`config.mk`:
```
export PLATFORM = ihp-sg13g2
export DESIGN_NAME = sar_level_finder
export DESIGN_NICKNAME = d
export VERILOG_FILES = /design/src/rtl/sar_level_finder.sv
export SDC_FILE = /design/constraint.sdc
export NUM_CORES = 1
export LEC_CHECK = 0
export BUFFER_PORTS_ARGS = -buffer_cell sg13g2_buf_1
export CORE_MARGIN = 35
export CORE_UTILIZATION = 55
export DETAILED_ROUTE_END_ITERATION = 8
export PLACE_DENSITY = 0.79
export SYNTH_ARGS = -nofsm -noshare
export SYNTH_HDL_FRONTEND = slang
export SYNTH_SLANG_ARGS = --single-unit
export TNS_END_PERCENT = 100
```
`constraint.sdc`:
```
create_clock -name clock -period 2 [get_ports clock]
set_input_delay 0 -clock clock [delete_from_list [all_inputs] [get_ports clock]]
set_output_delay 0 -clock clock [all_outputs]
set_load 0.005 [all_outputs]
```
`src/rtl/sar_level_finder.sv`:
```
// Successive-approximation search controller: drives trial values into a magnitude
// comparator and converges on the unknown level one bit per clock.
module sar_level_finder #(
    parameter int WIDTH      = 8,
    parameter bit EARLY_EXIT = 1'b1
) (
    input  logic             clock,
    input  logic             reset,
    input  logic             start,
    input  logic             cmpLess,
    input  logic             cmpEqual,
    input  logic             cmpGreater,
    output logic [WIDTH-1:0] probeValue,
    output logic             busy,
    output logic             done,
    output logic [WIDTH-1:0] result,
    output logic             exact,
    output logic             error
);

    localparam int BW = (WIDTH > 1) ? $clog2(WIDTH) : 1;
    localparam logic [BW-1:0]    TOP_BIT   = BW'(WIDTH - 1);
    localparam logic [WIDTH-1:0] TOP_PROBE = WIDTH'(1) << (WIDTH - 1);

    typedef enum logic [1:0] {
        S_IDLE,
        S_TRIAL,
        S_DONE
    } state_t;

    state_t           r_state;
    state_t           w_next_state;
    logic [WIDTH-1:0] r_acc;
    logic [WIDTH-1:0] r_probe;
    logic [WIDTH-1:0] r_result;
    logic [BW-1:0]    r_bit;
    logic             r_exact;
    logic             r_error;

    logic             w_onehot;
    logic             w_hit;
    logic             w_last;
    logic             w_finish;
    logic [WIDTH-1:0] w_acc_new;
    logic [WIDTH-1:0] w_next_probe;

    // A greater answer drops the trial bit; less or equal keeps it.
    assign w_onehot     = $onehot({cmpLess, cmpEqual, cmpGreater});
    assign w_hit        = cmpEqual && EARLY_EXIT;
    assign w_last       = (r_bit == '0);
    assign w_finish     = !w_onehot || w_hit || w_last;
    assign w_acc_new    = cmpGreater ? r_acc : r_probe;
    assign w_next_probe = w_acc_new | ((WIDTH'(1) << r_bit) >> 1);

    // NOTE: sequential state uses non-blocking (<=) so every register samples pre-edge values.
    always_ff @(posedge clock) begin
        if (reset) begin
            r_state <= S_IDLE;
        end else begin
            r_state <= w_next_state;
        end
    end

    // NOTE: default assignment first, so no path through the case infers a latch.
    always_comb begin
        w_next_state = r_state;
        case (r_state)
            S_IDLE:  if (start) w_next_state = S_TRIAL;
            S_TRIAL: if (w_finish) w_next_state = S_DONE;
            S_DONE:  w_next_state = S_IDLE;
            default: w_next_state = S_IDLE;
        endcase
    end

    always_comb begin
        busy = (r_state == S_TRIAL);
        done = (r_state == S_DONE);
    end

    always_ff @(posedge clock) begin
        if (reset) begin
            r_acc    <= '0;
            r_probe  <= '0;
            r_result <= '0;
            r_bit    <= TOP_BIT;
            r_exact  <= 1'b0;
            r_error  <= 1'b0;
        end else begin
            case (r_state)
                S_IDLE: begin
                    if (start) begin
                        r_acc   <= '0;
                        r_bit   <= TOP_BIT;
                        r_probe <= TOP_PROBE;
                        r_exact <= 1'b0;
                        r_error <= 1'b0;
                    end
                end
                S_TRIAL: begin
                    if (!w_onehot) begin
                        r_result <= '0;
                        r_exact  <= 1'b0;
                        r_error  <= 1'b1;
                    end else if (w_hit) begin
                        r_result <= r_probe;
                        r_exact  <= 1'b1;
                    end else begin
                        if (cmpEqual) r_exact <= 1'b1;
                        if (w_last) begin
                            r_result <= w_acc_new;
                        end else begin
                            r_acc   <= w_acc_new;
                            r_probe <= w_next_probe;
                            r_bit   <= r_bit - 1'b1;
                        end
                    end
                end
                default: ;
            endcase
        end
    end

    assign probeValue = r_probe;
    assign result     = r_result;
    assign exact      = r_exact;
    assign error      = r_error;

endmodule
```
==> flow_summary.yaml, run 1 <==
placed_design:
  gp_congestion: 0.494
  placed_area_um2: 3410
  dp.cells: 243
  dpl_worst_slack_ns: 0.686
  port_buffers: 25
  dpl.hpwl_mm: 4.85
timing:
  relSlewSlack_pct: 82.6
  tns_ns: 0
  drv_fanout: 0
  post-route-period-util_pct: 67.2
  min_period_ns: 1.34
  fmax_mhz: 744
  tightest_slew_ns: 0.437
  setup_viol_count_final: 0
  hold_ws_ns: 0.103
  rsz0062_at_grt: "no"
  skew_ns: 0.00919
  slew_violations: 0
  layout_setup_ws_ns: 0.655
  hold_viol: 0
grt:
  grt_pass1_wl_mm: 9.69
  track_usage_pct: 4.02
  grt_max_degree: 9
  grt_pass1_vias: 1500
  grt-ovfl-total: 0
  antenna_found_initial: 0
synth:
  ys_seq_elements: 31
  synth_area_per_cell_um2: 16.1
  synthCells: 190
  synth_warnings: 1
  netlist_area_um2: 3060
  synth_flop_cell: "dfrbpq_1"
  synth-seq-area-share_pct: 49.7
  synth.distinct_cells: 30
route:
  wirelength_mm: 6.08
  via_count: 1476
  drcViolationCount: 0
  drtAntennaViolNets: 0
  viasPerCell: 5.81
  wl_per_cell_um: 23.9
  drt_iter0_drc: 87
  drt_pass1_iterations: 4
die:
  die_area_um2: 20900
  boundaryPins: 26
  rows: 18
  die_h_um: 145
  core_region_area_um2: 5060
  initial_utilization_pct: 60.4
  tap_cells: 0
  die_x_um: 145
critical_path:
  max_stage_delay_ns: 0.34
  path_max_fanout: 8
  worst-setup-path-type: "flop to flop"
  worstPathArrival_ns: 1.42
  crit_required_ns: 2.08
  startpoint_type: "flop"
  cp-end-kind: "flop"
  cpMaxStageDelayCell: "or4_1"
  path_cells: "nand2b_1, or4_1, a22oi_1, o21ai_1"
finish:
  final_util_pct: 70.4
  finalInstanceArea_um2: 3560
  multiInputGateArea_um2: 1280
  layout_common_cells: "36 x buf_1, 31 x dfrbpq_1, 31 x tiehi"
  drive_gt1_share_pct: 5.12
  syn_to_final_growth_pct: 16.5
  regArea_um2: 1520
  antennaDiodeCount: 0
  fin_cells: 254
  nFillCells: 267
  nets: 261
  layout_commonest_cell: "buf_1"
clock_tree:
  cts_root_buf: "buf_4"
  insertion_delay_ns: 0.22
  cts.sinks: 31
  cts.clk_slew.worst_paths_ns: 0.04
  cts_tree: "built"
  cts_inserted_buffers: 9
  clockBufferDepth: 2
  htreeDepth: 3
pwr:
  ir_drop_mv: 2.32
  leakagePower_nw: 105
  powerDensity_nw_per_um2: 347
  total_power_mw: 1.24
worst_hold_path:
  hold_path_class: "input port to flop"
job:
  cap_violations: 0
run_status:
  outcome: "complete, no violations"
-- area by class of cell --
class	instances	area share (%)
repair buffers	37	7.79
inverters	22	3.36
multi-input cells	123	36.1
tie cells	31	6.32
flip-flops and latches	31	42.6
clock inverters	1	0.153
clock buffers	9	3.67
-- power breakdown --
part	internal, mW	switching (mW)
combinational	0.0266	0.0603
clock	0.166	0.140
sequential	0.839	0.00481
-- path summary, 6_finish.rpt --
kind,startpoint,endpoint,slack (ns),depth (start not counted)
setup / recovery,r_state[0],r_acc[5],0.66,4
hold / removal,start,probeValue[7],0.10,3
setup reg to reg,r_state[0],r_acc[5],0.66,4
hold reg to reg,error,error,0.30,2
-- logic make-up after synthesis --
group / count (synthesis) / synth area share [%]
compound gates: 44 / 14.3
buf+inv: 35 / 8.07
mux: 9 / 5.34
xor+xnor: 2 / 0.950
other cells: 1 / 0.237
simple gates: 68 / 21.4
flops: 31 / 49.7
-- sequential cells by signal, indices dropped and copies added, names as in the netlist --
name / flops
probeValue: 8
r_acc: 8
result: 8
r_bit: 3
r_state: 2
error: 1
exact: 1
-- worst max-delay path: cells and delay by family, from the launching register on --
| family | cells | cell delay [ns] |
|---|---|---|
| AO/OA/AOI/OAI | 2 | 0.46 |
| flip-flops | 1 | 0.20 |
| AND/OR/NAND/NOR | 2 | 0.56 |
-- layer usage --
layer   vias to the layer above  global-route usage (%)  part of all wire [%]  wire (um)
Metal1                      780                       -                     -          -
Metal2                      645                    10.2                    53       3200
Metal3                       48                    6.32                    43       2640
Metal4                        3                       0                   3.3        199
Metal5                        -                       0                  0.59         36
-- synth_stat cells (5+ instances only) --
master,instances,area share (%)
nand2_1,6,1.4
nor2b_1,8,2.4
a22oi_1,5,1.8
a21o_1,5,2.1
nand3_1,11,3.3
nor3_1,8,2.4
o21ai_1,25,7.4
a21oi_1,7,2.1
mux2_1,9,5.3
nor2_1,9,2.1
buf_1,9,2.1
dfrbpq_1,31,50
inv_1,22,3.9
nand2b_1,6,1.8
nand4_1,10,3.6
-- what timing repair did --
action | 4_1_cts | 5_1_grt
setup buffers | 0 | 0
hold buffers | 1 | 0
gates resized for setup | 0 | 0
endpoints found under the hold margin | 1 | 0
Power figures use the tool's default switching activity.
==> inputs of run 2 (changes only) <==
CORE_UTILIZATION = 51   (was 55)
PLACE_DENSITY = 0.77   (was 0.79)
clock period = 1.1 ns   (was 2 ns; I/O delays follow)
==> flow_summary.yaml, run 2 (synthesis gave the netlist of run 1 again) <==
route:
  drt_iter0_drc: 85
  viasPerCell: 5.61
  wl_per_cell_um: 21.8
  wirelength_mm: 5.88
  via_count: 1516
  drt_pass1_iterations: 4
  drcViolationCount: 0
  drtAntennaViolNets: 0
grt:
  grt_pass1_wl_mm: 9.28
  grt_pass1_vias: 1512
  antenna_found_initial: 0
  grt-ovfl-total: 0
  track_usage_pct: 3.87
  grt_max_degree: 9
critical_path:
  cp-end-kind: "flop"
  r2r_setup_slack_ns: 0.06
  path_cells: "nand2b_1, or4_1, buf_1, and2_1, a22oi_1"
  max_stage_delay_ns: 0.27
  crit_buf_inv: 1
  cpMaxStageDelayCell: "or4_1"
  r2r_cells: 5
  crit_required_ns: 1.18
  r2r-end: "r_bit[0]"
  crit_family: "simple AND/OR/NAND/NOR gates"
  worst-setup-path-type: "flop to flop"
  startpoint_type: "flop"
  r2r-start: "r_state[1]"
  path_max_fanout: 4
  worstPathArrival_ns: 1.12
clock_tree:
  clockBufferDepth: 2
  htreeDepth: 3
  cts_tree: "built"
  post_cts_resized: 0
  cts.sinks: 31
  cts_root_buf: "buf_4"
  insertion_delay_ns: 0.22
  cts.clk_slew.worst_paths_ns: 0.04
  cts_inserted_buffers: 9
timing:
  tns_ns: 0
  hold_viol: 0
  slew_violations: 0
  fmax_mhz: 957
  tightest_slew_ns: 0.248
  relSlewSlack_pct: 90.1
  setup_viol_count_final: 0
  skew_ns: 0.00528
  post-route-period-util_pct: 95.0
  rsz0062_at_grt: "no"
  drv_fanout: 0
  hold_ws_ns: 0.0679
  min_period_ns: 1.04
die:
  die_area_um2: 21700
  die_x_um: 147
  boundaryPins: 26
  core_region_area_um2: 5550
  die_h_um: 147
  rows: 19
  tap_cells: 0
  initial_utilization_pct: 55.1
pwr:
  powerDensity_nw_per_um2: 610
  ir_drop_mv: 3.48
  leakagePower_nw: 126
run_status:
  outcome: "complete, no violations"
worst_hold_path:
  min_delay_worst_endpoint: "probeValue[7]"
  hold_depth: 3
  hold_path_class: "input port to flop"
  min_from: "start"
placed_design:
  gp_congestion: 0.472
  dpl.hpwl_mm: 4.74
  port_buffers: 25
job:
  cap_violations: 0
finish:
  layout_common_cells: "46 x buf_1, 31 x dfrbpq_1, 31 x tiehi"
  nets: 277
  antennaDiodeCount: 0
  layout_commonest_cell: "buf_1"
  syn_to_final_growth_pct: 21.7
  drive_gt1_share_pct: 7.04
[run 2: worst max path at each step]
stage / start / endpoint / cells past startpoint
finish: r_state[1] / r_bit[0] / 5
global route: r_state[0] / probeValue[2] / 6
CTS: r_bit[0] / result[0] / 4
detailed placement: cmpLess / result[0] / 6
global placement: r_state[0] / r_acc[6] / 6
floorplan: r_state[1] / r_acc[6] / 6
[run 2: through the flow]
step                      utilization [%]  setup WS, ns  cell area, um2  std cells  total power, mW
final                                67.0        0.0554            3720        270             2.27
after global placement               63.7        0.0829            3540        255             1.72
after CTS                            66.5        0.0545            3690        266             2.28
after floorplan                         -        0.0572            3270        220             1.66
after global routing                 67.0      0.000579            3720        270             2.34
after detailed placement             63.7        0.0243            3540        255             1.72
[run 2: layer usage]
layer	vias up	track usage [%]	wire, um	share of wire [%]
Metal5	-	0	21	0.36
Metal4	3	0	168	2.9
Metal3	44	6.25	2620	45
Metal2	657	9.56	3070	52
Metal1	812	-	-	-
[run 2: cell type report]
type / instances / area, um2
Inverter: 22 / 120
Fill cell: 297 / 1830
Clock inverter: 1 / 5.44
Sequential cell: 31 / 1520
Tie cell: 31 / 225
Multi-Input combinational cell: 123 / 1280
Clock buffer: 9 / 131
Timing Repair Buffer: 53 / 435
[run 2: worst register-to-register path, stage delays in order (launching register included)]
cell and delay, ns:
dfrbpq_1 0.18, nand2b_1 0.14, or4_1 0.27, buf_1 0.12, and2_1 0.09, a22oi_1 0.10
[run 2: what timing repair did]
action                     in CTS  in global routing
hold endpoints to repair        1                  0
setup buffers                   0                  4
hold buffers                    1                  0
setup endpoints to repair       0                 10
[run 2: report_power, final]
group,internal (mW),switching (mW)
Clock,0.301,0.258
Combinational,0.0672,0.111
Sequential,1.53,0.00725
Total,1.89,0.376
==> inputs of run 3 (changes only) <==
REMOVE_ABC_BUFFERS = 1   (was default)
==> flow_summary.yaml, run 3 (synthesis gave the netlist of run 1 again) <==
clock_tree:
  insertion_delay_ns: 0.22
  cts_inserted_buffers: 9
  post-cts-setup-buffer-count: 0
  clockBufferDepth: 2
  cts.sinks: 31
  cts_tree: "built"
  cts_root_buf: "buf_4"
  htreeDepth: 3
  cts.clk_slew.worst_paths_ns: 0.04
critical_path:
  worst-setup-path-type: "flop to flop"
  r2r-end: "result[4]"
  startpoint_type: "flop"
  r2r_cells: 5
  crit_required_ns: 1.19
  r2r-start: "r_bit[2]"
  cp-end-kind: "flop"
  r2r_setup_slack_ns: 0.09
  worstPathArrival_ns: 1.10
  path_max_fanout: 6
timing:
  min_period_ns: 1.01
  hold_viol: 0
  slew_violations: 0
  relSlewSlack_pct: 88.7
  drv_fanout: 0
  rsz0062_at_grt: "no"
  post-route-period-util_pct: 91.7
  skew_ns: 0.00679
  setup_viol_count_final: 0
  fmax_mhz: 991
  tightest_slew_ns: 0.283
grt:
  grt_pass1_vias: 1413
  grt_max_degree: 9
  grt-ovfl-total: 0
  grt_util_metal3_pct: 5.73
  grt_util_metal4_pct: 0
  top_usage_layer: "Metal2"
  antenna_found_initial: 0
  track_usage_pct: 3.76
  grt_pass1_wl_mm: 8.97
  metal2_usage_pct: 9.73
worst_hold_path:
  min_from: "reset"
  min_delay_worst_endpoint: "error"
  hold_depth: 2
  hold_path_class: "input port to flop"
finish:
  nets: 273
  layout_common_cells: "42 x buf_1, 31 x dfrbpq_1, 31 x tiehi"
  drive_gt1_share_pct: 7.89
  final_util_pct: 66.1
  layout_commonest_cell: "buf_1"
  antennaDiodeCount: 0
  syn_to_final_growth_pct: 20.0
route:
  drtAntennaViolNets: 0
  drcViolationCount: 0
  wirelength_mm: 5.90
  via_count: 1426
  wl_per_cell_um: 22.2
  drt_iter0_drc: 85
  drt_pass1_iterations: 4
  viasPerCell: 5.36
die:
  tap_cells: 0
  die_area_um2: 21700
  die_x_um: 147
  die_h_um: 147
  initial_utilization_pct: 55.1
  rows: 19
  boundaryPins: 26
  core_region_area_um2: 5550
placed_design:
  port_buffers: 25
  gp_congestion: 0.481
  dpl.hpwl_mm: 4.78
pwr:
  powerDensity_nw_per_um2: 616
  total_power_mw: 2.26
  leakagePower_nw: 134
  ir_drop_mv: 4.17
run_status:
  outcome: "complete, no violations"
job:
  cap_violations: 0
[run 3: final cells by class]
type                    instances  area, um2
repair buffers                 49        379
tie cells                      31        225
clock inverters                 1       5.44
inverters                      22        120
fillers                       281       1880
multi-input cells             123       1290
clock buffers                   9        131
flip-flops and latches         31       1520
[run 3: layer usage]
layer	part of all wire [%]	routed length [um]	vias up
Metal2	56	3280	599
Metal1	-	-	802
Metal3	42	2510	25
Metal4	2.0	118	0
Metal5	0	0	-
[run 3: worst max path at each step]
stage               startpoint   endpoint  slack (ns)  depth (start not counted)
finish                r_bit[2]  result[4]        0.09                          5
global route        r_state[1]  result[3]       0.003                          6
detailed placement     cmpLess  result[3]        0.04                          6
global placement       cmpLess  result[3]        0.05                          6
CTS                 r_state[1]  result[3]        0.06                          6
floorplan           r_state[1]   r_acc[0]       -0.01                          4
[run 3: power breakdown]
part	total (mW)	switching (mW)	internal (mW)
Combinational	0.171	0.110	0.0604
Clock	0.556	0.255	0.301
Sequential	1.53	0.00712	1.53
Total	2.26	0.373	1.89
[run 3: what timing repair did]
item                       in CTS  in global routing
resized for setup               0                  2
hold buffers                    0                  0
setup endpoints to repair       0                  8
[run 3: stage by stage]
step	TNS [ns]	setup WS (ns)	area (um2)	hold WS, ns	std cells
2_1_floorplan	-0.0876	-0.0109	3150	0.0527	207
3_3_place_gp	0	0.0490	3520	0.240	256
3_5_place_dp	0	0.0372	3520	0.241	256
4_1_cts	0	0.0563	3660	0.0298	266
5_1_grt	0	0.00265	3670	0.0334	266
6_report	0	0.0914	3670	0.0360	266
[run 3: critical path, stage by stage, from the launching register on]
cell	delay [ns]
dfrbpq_1	0.19
nor3_2	0.16
or3_1	0.21
buf_2	0.15
nand4_1	0.10
o21ai_1	0.06
